===== src/rtl/imm_gen_stream.sv =====
// imm_gen_stream: RISC-V immediate decoder feeding a DEPTH-entry output FIFO
module imm_gen_stream #(
    parameter int XLEN  = 64,
    parameter int DEPTH = 2
) (
    input  logic            clk,
    input  logic            reset,
    input  logic            in_valid,
    output logic            in_ready,
    input  logic [31:0]     in_instr,
    output logic            out_valid,
    input  logic            out_ready,
    output logic [XLEN-1:0] out_imm,
    output logic [2:0]      out_fmt,
    output logic            out_illegal
);
    localparam int PW = DEPTH > 1 ? $clog2(DEPTH) : 1;
    localparam int CW = $clog2(DEPTH + 1);
    logic [XLEN-1:0] mem_imm [DEPTH];
    logic [2:0]      mem_fmt [DEPTH];
    logic            mem_ill [DEPTH];
    logic [PW-1:0]   wp, rp;
    logic [CW-1:0]   count;
    logic [31:0]     i;
    logic [31:0]     imm32;
    logic [63:0]     imm64;
    logic [2:0]      fmt;
    logic            push, pop;
    assign i         = in_instr;
    assign in_ready  = count < CW'(DEPTH);
    assign out_valid = count != '0;
    assign push      = in_valid && in_ready;
    assign pop       = out_valid && out_ready;
    always_comb begin
        imm32 = '0;
        fmt   = 3'd7;
        case (i[6:0])
            7'b0000011, 7'b0010011, 7'b1100111: begin
                imm32 = {{20{i[31]}}, i[31:20]};
                fmt   = 3'd1;
            end
            7'b0100011: begin
                imm32 = {{20{i[31]}}, i[31:25], i[11:7]};
                fmt   = 3'd2;
            end
            7'b1100011: begin
                imm32 = {{19{i[31]}}, i[31], i[7], i[30:25], i[11:8], 1'b0};
                fmt   = 3'd3;
            end
            7'b0110111, 7'b0010111: begin
                imm32 = {i[31:12], 12'b0};
                fmt   = 3'd4;
            end
            7'b1101111: begin
                imm32 = {{11{i[31]}}, i[31], i[19:12], i[20], i[30:21], 1'b0};
                fmt   = 3'd5;
            end
            7'b0110011: fmt = 3'd0;
            default: ;
        endcase
        imm64 = {{32{imm32[31]}}, imm32};
    end
    always_ff @(posedge clk) begin
        if (reset) begin
            wp    <= '0;
            rp    <= '0;
            count <= '0;
        end else begin
            if (push) wp <= wp == PW'(DEPTH - 1) ? '0 : wp + 1'b1;
            if (pop) rp <= rp == PW'(DEPTH - 1) ? '0 : rp + 1'b1;
            count <= count + CW'(push) - CW'(pop);
        end
    end
    always_ff @(posedge clk) begin
        if (push && !reset) begin
            mem_imm[wp] <= imm64[XLEN-1:0];
            mem_fmt[wp] <= fmt;
            mem_ill[wp] <= fmt == 3'd7;
        end
    end
    assign out_imm     = out_valid ? mem_imm[rp] : '0;
    assign out_fmt     = out_valid ? mem_fmt[rp] : '0;
    assign out_illegal = out_valid ? mem_ill[rp] : 1'b0;
endmodule


===== config.mk =====
export PLATFORM = ihp-sg13g2
export DESIGN_NAME = imm_gen_stream
export DESIGN_NICKNAME = d
export VERILOG_FILES = /design/src/rtl/imm_gen_stream.sv
export SDC_FILE = /design/constraint.sdc
export NUM_CORES = 1
export LEC_CHECK = 0
export ABC_CLOCK_PERIOD_IN_PS = 1250
export BUFFER_PORTS_ARGS = -buffer_cell sg13g2_buf_2
export CORE_MARGIN = 22
export CORE_UTILIZATION = 50
export DETAILED_ROUTE_END_ITERATION = 10
export HOLD_SLACK_MARGIN = 0.05
export PLACE_DENSITY = 0.78
export SYNTH_ARGS = -nofsm -noshare
export SYNTH_HDL_FRONTEND = slang
export SYNTH_SLANG_ARGS = --single-unit

===== constraint.sdc =====
create_clock -name clk -period 1.25 [get_ports clk]
set_clock_uncertainty 0.05 [all_clocks]
set_input_delay 0.0625 -clock clk [delete_from_list [all_inputs] [get_ports clk]]
set_output_delay 0.0625 -clock clk [all_outputs]
set_load 0.1 [all_outputs]

===== ihp-sg13g2_excerpts/config.mk =====
# Excerpt of ihp-sg13g2/config.mk
# The design's config.mk overrides what is set with ?=.
export DONT_USE_CELLS += \
sg13g2_lgcp_1 \
sg13g2_sighold \
sg13g2_slgcp_1 \
sg13g2_dfrbp_2
export MIN_ROUTING_LAYER    ?= Metal2
export MAX_ROUTING_LAYER    ?= Metal5

===== ihp-sg13g2_excerpts/tech.lef =====
# Excerpt of ihp-sg13g2/lef/sg13g2_tech.lef
LAYER Metal2
  TYPE ROUTING ;
  DIRECTION VERTICAL ;
  PITCH 0.48 ;
  WIDTH 0.20 ;
END Metal2
LAYER Metal3
  TYPE ROUTING ;
  DIRECTION HORIZONTAL ;
  PITCH 0.42 ;
  WIDTH 0.20 ;
END Metal3
LAYER Metal4
  TYPE ROUTING ;
  DIRECTION VERTICAL ;
  PITCH 0.48 ;
  WIDTH 0.20 ;
END Metal4
LAYER Metal5
  TYPE ROUTING ;
  DIRECTION HORIZONTAL ;
  PITCH 0.42 ;
  WIDTH 0.20 ;
END Metal5
# Excerpt of ihp-sg13g2/lef/sg13g2_stdcell.lef
SITE CoreSite
  CLASS CORE ;
  SIZE 0.48 BY 3.78 ;
END CoreSite

===== ihp-sg13g2_excerpts/setRC.tcl =====
# Excerpt of ihp-sg13g2/setRC.tcl
# Resistance in kohm and capacitance in pF, per um of wire. Final timing uses extracted values instead.
set_layer_rc -layer Metal2 -resistance 2.53519E-03 -capacitance 1.69121E-04
set_layer_rc -layer Metal3 -resistance 1.54329E-03 -capacitance 1.82832E-04
set_layer_rc -layer Metal4 -resistance 6.31424E-04 -capacitance 1.66454E-04
set_layer_rc -layer Metal5 -resistance 6.84051E-04 -capacitance 8.57431E-05
set_wire_rc -signal -resistance 2.07259E-03 -capacitance 1.73072E-04
set_wire_rc -clock -resistance 2.48603E-03 -capacitance 1.44812E-04

===== ihp-sg13g2_excerpts/cells.lib =====
/* Excerpt of the cell library that the flow read, with its values unchanged. Cells: for some kinds
   of gate, the type with the most total area after synthesis of the first run. It also covers part
   of the worst setup path after layout of the first run. Delay tables are given for some arcs of
   that path. Further tables are examples, with their first few index points only. Other cells,
   attributes and tables are omitted. */
/* ihp-sg13g2/lib/sg13g2_stdcell_typ_1p20V_25C.lib */
library (sg13g2_stdcell_typ_1p20V_25C) {
  delay_model : table_lookup;
  capacitive_load_unit (1,pf);
  leakage_power_unit : "1pW";
  time_unit : "1ns";
  voltage_unit : "1V";
  nom_temperature : 25;
  nom_voltage : 1.2;
  operating_conditions (sg13g2_stdcell_typ_1p20V_25C) {
    process : 1;
    temperature : 25;
    voltage : 1.2;
  }
  lu_table_template (TIMING_DELAY_7x7ds1) {
    variable_1 : input_net_transition;
    variable_2 : total_output_net_capacitance;
  }
  power_lut_template (passive_POWER_7x1ds1) {
    variable_1 : input_transition_time;
  }
  cell (sg13g2_a21oi_1) {
    area : 9.072;
    cell_leakage_power : 114.477;
    pin (Y) {
      direction : "output";
      function : "!((A1*A2)+B1)";
    }
    pin (A1) {
      direction : "input";
      capacitance : 0.00301392;
    }
    pin (A2) {
      direction : "input";
      capacitance : 0.00304949;
    }
    pin (B1) {
      direction : "input";
      capacitance : 0.00287829;
    }
  }
  cell (sg13g2_a21oi_2) {
    area : 14.5152;
    pin (Y) {
      direction : "output";
      function : "!((A1*A2)+B1)";
      timing () {
        related_pin : "A1";
        timing_sense : negative_unate;
        timing_type : combinational;
        cell_rise (TIMING_DELAY_7x7ds1) {
          index_1 ("0.0186, 0.0966, 0.174, 0.3294, 0.6408, 1.263, 2.5074");
          index_2 ("0.001, 0.0468, 0.078, 0.1296, 0.216, 0.36, 0.6");
          values ( \
            "0.0426892, 0.17852, 0.269002, 0.418546, 0.668609, 1.08553, 1.78121", \
            "0.0672979, 0.210893, 0.301835, 0.45173, 0.702437, 1.11971, 1.81559", \
            "0.0802396, 0.238021, 0.330107, 0.480263, 0.7311, 1.14825, 1.84389", \
            "0.0951889, 0.285704, 0.384, 0.537452, 0.789222, 1.20678, 1.90207", \
            "0.110399, 0.361723, 0.476112, 0.64425, 0.905577, 1.32634, 2.02224", \
            "0.124845, 0.46811, 0.612654, 0.813549, 1.10723, 1.55231, 2.25791", \
            "0.1438, 0.608124, 0.804323, 1.06648, 1.4228, 1.93615, 2.69882" \
          );
        }
      }
    }
    pin (A1) {
      direction : "input";
      capacitance : 0.00581304;
    }
    pin (A2) {
      direction : "input";
      capacitance : 0.00608028;
    }
    pin (B1) {
      direction : "input";
      capacitance : 0.00564011;
    }
  }
  cell (sg13g2_buf_1) {
    area : 7.2576;
    cell_leakage_power : 110.317;
    pin (X) {
      direction : "output";
      function : "A";
    }
    pin (A) {
      direction : "input";
      capacitance : 0.00226339;
    }
  }
  cell (sg13g2_buf_4) {
    area : 14.5152;
    pin (X) {
      direction : "output";
      function : "A";
      timing () {
        related_pin : "A";
        timing_sense : positive_unate;
        timing_type : combinational;
        cell_rise (TIMING_DELAY_7x7ds1) {
          index_1 ("0.0186, 0.0966, 0.174, 0.3294, 0.6408, 1.263, 2.5074");
          index_2 ("0.001, 0.0936, 0.156, 0.2592, 0.432, 0.72, 1.2");
          values ( \
            "0.0708627, 0.146472, 0.190494, 0.262318, 0.382614, 0.582578, 0.915767", \
            "0.112562, 0.189354, 0.233147, 0.305124, 0.425221, 0.625319, 0.958699", \
            "0.142069, 0.221334, 0.264958, 0.336668, 0.456993, 0.657009, 0.989728", \
            "0.186016, 0.270647, 0.313167, 0.384914, 0.504516, 0.704125, 1.03711", \
            "0.250398, 0.343617, 0.387176, 0.458528, 0.576566, 0.774763, 1.10751", \
            "0.343592, 0.452729, 0.497676, 0.567669, 0.685707, 0.882699, 1.21466", \
            "0.476174, 0.609273, 0.659483, 0.731131, 0.84833, 1.04444, 1.3752" \
          );
        }
      }
    }
    pin (A) {
      direction : "input";
      capacitance : 0.00370215;
    }
  }
  cell (sg13g2_dfrbpq_1) {
    area : 48.9888;
    cell_leakage_power : 510.516;
    pin (Q) {
      direction : "output";
      function : "IQ";
    }
    pin (CLK) {
      direction : "input";
      capacitance : 0.00276968;
      internal_power () {
        rise_power (passive_POWER_7x1ds1) {
          index_1 ("0.0186, 0.0966, 0.174");
          values ( \
            "0.0110468, 0.0106605, 0.0106869" \
          );
        }
      }
    }
    pin (D) {
      direction : "input";
      capacitance : 0.00141962;
    }
    pin (RESET_B) {
      direction : "input";
      capacitance : 0.00508666;
    }
    ff (IQ,IQN) {
      clear : "RESET_B'";
      clocked_on : "CLK";
      next_state : "D";
    }
  }
  cell (sg13g2_dfrbpq_2) {
    area : 50.8032;
    pin (Q) {
      direction : "output";
      function : "IQ";
      timing () {
        related_pin : "CLK";
        timing_sense : non_unate;
        timing_type : rising_edge;
        cell_rise (TIMING_DELAY_7x7ds1) {
          index_1 ("0.0186, 0.0966, 0.174, 0.3294, 0.6408, 1.263, 2.5074");
          index_2 ("0.001, 0.0468, 0.078, 0.1296, 0.216, 0.36, 0.6");
          values ( \
            "0.167479, 0.239245, 0.282804, 0.354412, 0.474129, 0.673521, 1.006", \
            "0.205028, 0.276785, 0.320311, 0.392013, 0.511729, 0.711206, 1.04357", \
            "0.230715, 0.302456, 0.345941, 0.417511, 0.537241, 0.736556, 1.0695", \
            "0.269105, 0.340814, 0.384362, 0.455974, 0.575667, 0.774967, 1.10725", \
            "0.3243, 0.396061, 0.439583, 0.511148, 0.630938, 0.830225, 1.16242", \
            "0.400433, 0.47233, 0.515871, 0.587529, 0.707205, 0.906748, 1.23883", \
            "0.502744, 0.575123, 0.618683, 0.690349, 0.810033, 1.00941, 1.34157" \
          );
        }
      }
    }
    pin (CLK) {
      direction : "input";
      capacitance : 0.00277906;
    }
    pin (D) {
      direction : "input";
      capacitance : 0.00142328;
    }
    pin (RESET_B) {
      direction : "input";
      capacitance : 0.00513072;
    }
    ff (IQ,IQN) {
      clear : "RESET_B'";
      clocked_on : "CLK";
      next_state : "D";
    }
  }
  cell (sg13g2_nand2_1) {
    area : 7.2576;
    cell_leakage_power : 81.2456;
    pin (Y) {
      direction : "output";
      function : "!(A*B)";
    }
    pin (A) {
      direction : "input";
      capacitance : 0.00288593;
    }
    pin (B) {
      direction : "input";
      capacitance : 0.00297812;
    }
  }
}

**The excerpt's cells in the synthesized netlist of the first run**

Instances and area:

| cell type | count | area of all instances (um2) |
|---|---|---|
| dfrbpq_1 | 77 | 3772.1 |
| nand2_1 | 117 | 849.1 |
| a21oi_1 | 53 | 480.8 |
| buf_1 | 55 | 399.2 |
| buf_4 | 7 | 101.6 |
| a21oi_2 | 2 | 29.0 |
| other types (26) | 226 | 2207.9 |
| all cells | 537 | 7839.8 |

**Slew, load and delay along the final worst setup path of the first run**

With extracted wires. A load is pins plus wire; the timer also models wire resistance, so a delay can differ from the table's value at that load.

- Path type: register to output
- Clock arrival at the launching flip-flop: 0.3384 ns

Arcs:

| cell type | timing arc | edges | input wire delay (ns) | input transition (ns) | fanout | load (pF) | cell delay (ns) |
|---|---|---|---|---|---|---|---|
| dfrbpq_2 | CLK to Q | rise to rise | 0.0000 | 0.0371 | 4 | 0.0344 | 0.2284 |
| buf_8 | A to X | rise to rise | 0.0004 | 0.0803 | 8 | 0.0706 | 0.1128 |
| buf_1 | A to X | rise to rise | 0.0017 | 0.0486 | 1 | 0.0074 | 0.0813 |
| buf_4 | A to X | rise to rise | 0.0001 | 0.0397 | 8 | 0.0334 | 0.1086 |
| nand2_1 | A to Y | rise to fall | 0.0000 | 0.0489 | 1 | 0.0123 | 0.0898 |
| a21oi_2 | A1 to Y | fall to rise | 0.0002 | 0.0829 | 1 | 0.0173 | 0.1133 |
| buf_8 | A to X | rise to rise | 0.0005 | 0.0966 | 1 | 0.1075 | 0.1346 |

- Arrival time: 1.2123 ns
- Required time: 1.1375 ns
- Setup slack: -0.0748 ns

==> results of run 1 <==
==> layer usage <==
| layer | vias to the layer above | GRT usage (%) |
|---|---|---|
| Metal5 | - | 0 |
| Metal4 | 13 | 0.237 |
| Metal3 | 441 | 14.6 |
| Metal2 | 2430 | 25.8 |
| Metal1 | 2197 | - |
==> worst min-delay path, delay by kind of cell <==
kind / cells / cell delay, ps
buffers and inverters: 1 / 100
and+or+nand+nor: 1 / 80
AOI/OAI and AO/OA: 2 / 120
muxes: 1 / 120
==> sequential cells by signal, summed over array words and instances, names as in the netlist, named ones only <==
register	cells
wp	1
mem_ill	2
rp	1
count	2
mem_fmt	6
mem_imm	64
==> layout make-up <==
cell class | count | share of cell area (%)
Clock buffer | 29 | 3.70
Clock inverter | 3 | 0.126
Inverter | 15 | 0.631
Multi-Input combinational cell | 369 | 27.1
Sequential cell | 77 | 29.2
Tie cell | 77 | 4.32
Timing Repair Buffer | 212 | 34.9
==> cell usage after synthesis (3+ instances only) <==
cell type,number
buf_2,7
nand3b_1,3
a21oi_1,53
inv_1,15
nor3_2,5
buf_8,6
and2_1,4
dfrbpq_1,77
nand3_1,63
nand2_1,117
nand2b_1,40
a22oi_1,5
o21ai_1,31
or2_1,4
mux2_1,5
nand2_2,3
buf_1,55
buf_4,7
nor2_1,17
==> power breakdown <==
group	internal (mW)	switching, mW
sequential	3.62	0.102
combinational	0.587	0.711
clock	1.08	0.774
==> cells by family (layout without fill, tap and decap cells) <==
group                  after synthesis  in the layout
multiplexers                         5              5
flip-flops                          77             77
AND/OR/NAND/NOR                    269            269
buffers and inverters               90            259
other                                1             77
XOR/XNOR                             2              2
AO/OA/AOI/OAI                       93             93
==> final timing paths <==
check	startpoint	end	slack, ps	cells after the start
hold reg to reg	mem_imm[1][8]	mem_imm[1][8]	250	2
setup reg to reg	count[1]	mem_imm[1][26]	-10	7
setup / recovery	flip-flop	out_imm[10]	-70	6
hold / removal	in_instr[3]	mem_imm[1][62]	130	5
==> layout by cell type, fill, tap and decap left out, types with 2 or more instances in the layout <==
cell type        n
nand2_1        114
tiehi           77
dfrbpq_1        74
nand3_1         63
buf_8           54
buf_16          50
buf_2           48
buf_1           45
nand2b_1        37
a21oi_2         37
o21ai_1         31
dlygate4sd3_1   31
inv_1           18
a21oi_1         18
nor2_1          16
buf_4           13
nand2_2          6
nor3_2           6
nand2b_2         5
a22oi_1          5
mux2_1           5
or2_1            4
and2_1           4
nand3b_1         3
dfrbpq_2         3
or3_1            2
nor2b_1          2
nand4_1          2
a21o_1           2
==> repair_timing <==
item	CTS	global route
resized for setup	101	56
endpoints found under the setup margin	61	110
gates cloned	0	0
hold buffers	31	0
setup buffers	2	15
pin swaps	5	19
hold endpoints to repair	69	0
==> metrics.txt, run 1 <==
P&R area growth vs syn 65.0%; Finish-stage setup viols 57; Yosys reg bits 77; count of final max-slew check failures 0; Crit Path Class reg -> out; Setup TNS -1590 ps; Final Hold Vio Count 0; H-tree depth reported by CTS 4; std cell rows 32; max layer used Metal5; clock buffer depth 2; crit path launch type flip-flop; largest net degree at the start of global routing 17; Worst-Margin Slew 267 ps; initial antenna violation count 0; multi-input logic area 3500 um^2; CP Cell Sequence buf_8 > buf_1 > buf_4 > nand2_1 > a21oi_2 > buf_8; share of layout cells above drive strength 1 28.5%; placed instance count 702; Starting Density 51.9%; CP required 1140 ps; I/O pin total 106; DIE HEIGHT 169 um; Vias/cell 6.50; outcome finished with violations; Tapcells 0; PnR worst setup slack -74.8 ps; global-route wire length before repair 31600 um; Final Util 85.7%; DP HPWL 14500 um; maxcap violations 0; max-fanout violation count 1; violated checks fanout limit, setup timing; final net count 805; VDD IR max 0.0112 V; XOR/XNOR Fraction of Synth Area 0.370%; post-synthesis mux area share 1.16%; register area 3780 um^2; Final Critical Period 1320 ps; top cell type's share of synthesized area 48.1%; clock latency on the worst-skew pair 340 ps; drt first pass iters 5; clk sink count 77; Port Buffers 105; TritonCTS Buffers 17; Vias 5081; hold crit path type in -> reg; Ant. Diodes 0; Slew Limit Headroom 89.4%; count of cell types in the netlist 32; slowest CP cell dfrbpq_2; Max stage delay on crit path 230 ps; Fmax 0.755 GHz; synthesized area 7840 um^2; Final Power 6.87 mW; drt drc 0; Design Area, Final 12900 um^2; Mapped Cells 537; top cells by area, synth dfrbpq_1 (48%), nand2_1 (11%), nand3_1 (7.3%); fin crit share 106%; synthesis warning total 1; Leak 325 nW; Worst-path clk slew 40 ps; largest area contributor in the netlist dfrbpq_1; full die area 28600 um^2; # fillers 398; CTS tree done; vias in the first global route 4464; Min Hold Slack 130 ps; syn avg cell area 14.6 um^2; Final Instance Count excl. Fillers 782; sequential element share of the synthesized area 48.1%; pre-CTS setup slack 14.0 ps; crit path max fanout 8; delay-heaviest family, CP buffers and inverters; Die Width 169 um; GPL Wtd Cong 0.573; core area 15100 um^2; Root Buffer buf_4; commonest register cell after synthesis dfrbpq_1; dpl cell area 10600 um^2; DR WL Metal3 10300 um; DR iter-0 viols 600; Metal4 WL 2640 um; antenna-violating nets left 0; CP bufs+invs 4; gr ovfl total 0; post-synthesis compound-gate area fraction 11.1%; post-synthesis simple-gate area fraction 29.1%; P per Cell Area 531 nW/um^2; most used cell, CP buf_8; routed wire length 25500 um; RSZ-0062 raised after global routing true; WP data arrival 1210 ps; WL Metal2 12500 um; largest family of logic cells by synthesized area simple AND/OR/NAND/NOR gates; CP endpoint kind output pin; Global Route Usage Sum 9.82%; DR WL/cell 32.6 um
No activity file was read; power rests on OpenSTA's default activity.
==> inputs of run 2 (changes only) <==
Settings changed: ABC_CLOCK_PERIOD_IN_PS 1250 to 1500, CORE_UTILIZATION 50 to 55, PLACE_DENSITY 0.78 to 0.82.
Clock period 1.25 ns to 1.5 ns, I/O delays scaled along.
==> run 2 against run 1 <==
  * The run ends with fanout limit unresolved
  * Die area fell by 6.8%
  * Critical path depth rose by 3
  * Register-to-register slack improved by 170 ps
  * Largest power group unchanged
  * Critical path type is now in -> reg
  * First-iteration DRC count fell by 55%
==> metrics.txt, run 2 (synthesized netlist as in run 1, its figures left out) <==
dpl cell area 9100 um^2 (-14%); CTS tree done; share of layout cells above drive strength 1 21.3% (-7.2 points); global-route wire length before repair 27300 um (-13%); Slew Limit Headroom 86.9% (-2.4 points); Regs by FF count mem_imm (64), mem_fmt (6); crit path launch type primary input; full die area 26700 um^2 (-6.8%); Ant. Diodes 0 (unchanged); core area 13900 um^2 (-7.6%); Vias/cell 5.39 (-17%); Hold Path Depth 4 (-1); fin crit share 95.3%; std cell rows 31 (-3.1%); Design Area, Final 10500 um^2 (-19%); Final Hold Vio Count 0 (unchanged); maxcap violations 0 (unchanged); gr ovfl total 0 (unchanged); clock buffer depth 2 (unchanged); CP endpoint kind flip-flop; drt first pass iters 4 (-1); drt drc 0 (unchanged); Die Width 163 um (-3.4%); Leak 301 nW (-7.4%); WP data arrival 1590 ps (+380 ps); max FFs per register 64 (unchanged); commonest cells after routing, fill and taps aside nand2_1 (117), tiehi (77), buf_2 (77); Tapcells 0 (unchanged); DR iter-0 viols 271 (-55%); DP HPWL 13600 um (-6.5%); vias in the first global route 4196 (-6.0%); antenna-violating nets left 0 (unchanged); Reg with most FFs mem_imm; Finish-stage setup viols 0 (-100%); worst reg-to-reg path cell count 6 (-1); max-fanout violation count 1 (unchanged); placed instance count 698 (-0.57%); final net count 787 (-2.2%); hold crit path type in -> reg; Starting Density 56.2% (+4.3 points); DIE HEIGHT 163 um (-3.4%); crit path max fanout 8 (unchanged); violated checks fanout limit; clock latency on the worst-skew pair 330 ps (about the same); Global Route Usage Sum 9.06% (-0.76 points); pre-CTS setup slack 112 ps (+98.2 ps); commonest non-fill, non-tap cell in the layout nand2_1; Root Buffer buf_4; P per Cell Area 494 nW/um^2 (-6.9%); Vias 4056 (-20%); initial antenna violation count 0 (unchanged); P&R area growth vs syn 34.1%; routed wire length 17800 um (-30%); Fmax 0.699 GHz; count of final max-slew check failures 0 (unchanged); Final Critical Period 1430 ps; Setup TNS 0 ps (+1590 ps); Port Buffers 105 (unchanged); largest net degree at the start of global routing 17 (unchanged); H-tree depth reported by CTS 4 (unchanged); Worst-Margin Slew 328 ps (+60.5 ps); Crit Path Class in -> reg; I/O pin total 106 (unchanged); Final Instance Count excl. Fillers 752 (-3.8%); VDD IR max 0.00994 V (-12%); TritonCTS Buffers 17 (unchanged); Worst-path clk slew 40 ps (about the same); outcome finished with violations; clk sink count 77 (unchanged); GPL Wtd Cong 0.586 (+2.3%); CP required 1660 ps (+520 ps); DR WL/cell 23.7 um (-27%); PnR worst setup slack 70.4 ps (+145 ps)
## run 2: cell types whose count changed in the layout (fill, tap and decap cells not counted), sizes merged
cell / before / now
buf: 210 / 180
## run 2: routing by layer
layer / global-route usage (%) / part of all wire [%] / wire length (um)
Metal3: 14.0 / 44 / 7780
Metal5: 0 / 0.0056 / 1
Metal2: 23.3 / 54 / 9560
Metal4: 0 / 2.6 / 454
## run 2: worst paths after layout
kind,startpoint,endpoint,slack [ps]
max,in_instr[0],mem_imm[1][29],70
min,in_instr[6],mem_fmt[1][2],80
max reg2reg,count[1],mem_imm[1][30],160
min reg2reg,mem_imm[1][8],mem_imm[1][8],240
## run 2: cell type report
cell class / count / area [um^2]
clock buffers: 17 / 392
clock inverters: 3 / 16.3
fillers: 610 / 3430
inverters: 15 / 81.6
multi-input cells: 369 / 3310
flip-flops and latches: 77 / 3780
tie cells: 77 / 559
repair buffers: 194 / 2380
## run 2: repair_timing
item / 4_1_cts / 5_1_grt
hold buffers: 31 / 0
resized for setup: 58 / 25
endpoints found under the setup margin: 42 / 44
hold endpoints to repair: 69 / 0
setup buffers: 1 / 2
pin swaps: 1 / 1
## run 2: worst max-delay path, stage by stage
cell	delay, ps
dlygate4sd3_1	350
buf_2	70
nand2_1	150
buf_1	180
nor3_2	200
or3_1	210
nand2b_2	110
buf_1	170
nand3_1	70
## run 2: power by group
group	internal [mW]	switching [mW]	total, mW
sequential	3.02	0.0690	3.08
clock	0.809	0.546	1.36
combinational	0.280	0.479	0.759
## run 2: metrics by stage
stage | power [mW] | utilization [%] | hold WS, ps
CTS | 5.20 | 74.2 | 66.0
finish | 5.20 | 75.4 | 81.5
global placement | 3.74 | 65.2 | 212
global route | 5.37 | 75.4 | 84.1
detailed placement | 3.77 | 65.2 | 222
floorplan | 3.61 | - | 138
==> inputs of run 3 (changes only) <==
Settings changed: PLACE_DENSITY 0.82 to 0.83.
==> run 3 against run 2 <==
  * Wire length is 2.1% lower
  * The run still ends with fanout limit unresolved
  * Critical path type is now reg -> out
  * Via count is 2.1% higher
  * Clock power hardly changed
  * Critical endpoint is now out_imm[37]
==> metrics.txt, run 3 (synthesized netlist as in run 1, its figures left out) <==
Vias 4141 (+2.1%); outcome finished with violations; WP data arrival 1280 ps (-310 ps); Seq pwr share 59.5% (+0.2 points); Root Buffer buf_4; Starting Density 56.2% (unchanged); Max stage delay on crit path 240 ps (-110 ps); Final Hold Vio Count 0 (unchanged); commonest non-fill, non-tap cell in the layout nand2_1; H-tree depth reported by CTS 4 (unchanged); CP required 1370 ps (-290 ps); power share of the clock group 25.9% (-0.2 points); DP HPWL 13500 um (-0.60%); std cell rows 31 (unchanged); global-route wire length before repair 26500 um (-2.9%); NetSw 1.07 mW (-1.9%); slowest CP cell buf_2; maxcap violations 0 (unchanged); CP endpoint kind output pin; violated checks fanout limit; antenna-violating nets left 0 (unchanged); Reg with most FFs mem_imm; TritonCTS Buffers 17 (unchanged); Vias/cell 5.56 (+3.1%); Worst-path clk slew 30 ps (about the same); Tapcells 0 (unchanged); end of the worst register-to-register path mem_imm[0][23]; Global Route Usage Sum 8.87% (-0.19 points); DR iter-0 viols 255 (-5.9%); fin crit share 93.5% (-1.8 points); Comb power frac 14.5% (about the same); commonest cells after routing, fill and taps aside nand2_1 (117), buf_2 (87), tiehi (77); dpl cell area 9030 um^2 (-0.82%); share of layout cells above drive strength 1 20.8% (-0.47 points); end point of the critical path out_imm[37]; Fmax 0.713 GHz (+2.0%); Global Route Metal3 Usage 13.3% (-0.71 points); hold crit path type in -> reg; max FFs per register 64 (unchanged); Leak 301 nW (about the same); Ant. Diodes 0 (unchanged); Die Width 163 um (unchanged); P per Cell Area 500 nW/um^2 (+1.2%); critical path depth 6 (-3); worst reg-to-reg path cell count 5 (-1); Min Hold Slack 94.5 ps (+12.9 ps); count of final max-slew check failures 0 (unchanged); vias in the first global route 4152 (-1.0%); Pint 4.10 mW (-0.11%); Regs by FF count mem_imm (64), mem_fmt (6); gr ovfl total 0 (unchanged); clk sink count 77 (unchanged); gr busiest metal Metal2; max-fanout violation count 1 (unchanged); GPL Wtd Cong 0.592 (+1.0%); Port Buffers 105 (unchanged); I/O pin total 106 (unchanged); Crit Path Class reg -> out; drt drc 0 (unchanged); Slew Limit Headroom 85.9% (-1.1 points); Final Critical Period 1400 ps (-27.5 ps); global-route Metal2 utilization 23.3% (about the same); DIE HEIGHT 163 um (unchanged); full die area 26700 um^2 (unchanged); CP bufs+invs 4 (unchanged); final net count 780 (-0.89%); Metal4 Usage GRT 0.0863% (+0.086 points); CTS tree done; Final Power 5.17 mW (-0.49%); Finish-stage setup viols 0 (unchanged); P&R area growth vs syn 31.8%; delay-heaviest family, CP buffers and inverters; CP Cell Sequence nand2b_1 > a21oi_2 > buf_8 > buf_8 > buf_2 > buf_2; R2R Setup Slk 130 ps (-30 ps); largest net degree at the start of global routing 17 (unchanged); Worst-Margin Slew 354 ps (+26.6 ps); FF-to-FF Start count[1]; drt first pass iters 4 (unchanged); crit path launch type flip-flop; DR WL/cell 23.4 um (-1.2%); crit path max fanout 8 (unchanged); routed wire length 17400 um (-2.1%); clock latency on the worst-skew pair 340 ps (about the same); clock buffer depth 2 (unchanged); Switching Share 20.7% (-0.31 points); core area 13900 um^2 (unchanged); Design Area, Final 10300 um^2 (-1.7%); initial antenna violation count 0 (unchanged); VDD IR max 0.00736 V (-26%); Setup TNS 0 ps (unchanged)
-- run 3: changes by cell type in the layout (fill, tap and decap cells not counted) --
cell     before  now
buf_4        21   15
a21oi_2       8    4
buf_8        41   36
buf_2        77   87
a21oi_1      47   51
buf_1        41   35
-- run 3: power by group through the flow --
stage               sequential, mW  clock, mW  combinational [mW]
floorplan                     3.08          0               0.528
global placement              3.10          0               0.634
detailed placement            3.10          0               0.651
CTS                           3.08       1.37               0.723
global route                  3.09       1.43               0.810
finish                        3.08       1.34               0.752
-- run 3: worst min path at each step --
stage,start,endpoint,slack (ps),cells after the start
after floorplan,in_instr[19],mem_imm[0][19],140,2
after global placement,in_instr[19],mem_imm[0][19],210,3
after detailed placement,in_instr[19],mem_imm[1][19],220,3
after CTS,in_instr[2],mem_imm[0][20],80,4
after global routing,in_instr[2],mem_imm[0][20],100,4
final,in_instr[2],mem_imm[0][20],90,4
-- run 3: worst min-delay path, stage by stage --
cell and delay [ps]:
buf_2 80, and3_1 150, nand3_1 70, nand3_1 70
-- run 3: cell type report --
type                            instances  area, um^2
Timing Repair Buffer                  187        2220
Clock buffer                           17         392
Fill cell                             654        3610
Tie cell                               77         559
Inverter                               15        81.6
Clock inverter                          3        16.3
Sequential cell                        77        3780
Multi-Input combinational cell        369        3290
-- run 3: layer usage --
metal | part of all wire, % | wire (um) | up-vias
Metal4 | 4.3 | 749 | 2
Metal2 | 52 | 9090 | 1861
Metal1 | - | - | 2133
Metal5 | 0.069 | 12 | -
Metal3 | 43 | 7570 | 145
-- run 3: per-stage QoR --
stage | util [%] | instances | setup slack (ps)
floorplan | - | 613 | -80.7
global placement | 64.7 | 691 | 239
detailed placement | 64.7 | 691 | 137
CTS | 73.1 | 744 | 4.24
global route | 74.1 | 745 | -8.29
finish | 74.1 | 745 | 97.9
-- run 3: what timing repair did --
| action | CTS | global route |
|---|---|---|
| endpoints found under the setup margin | 41 | 41 |
| hold endpoints to repair | 69 | 0 |
| cloned | 0 | 0 |
| setup buffers | 2 | 1 |
| hold buffers | 31 | 0 |
| gates resized for setup | 44 | 23 |
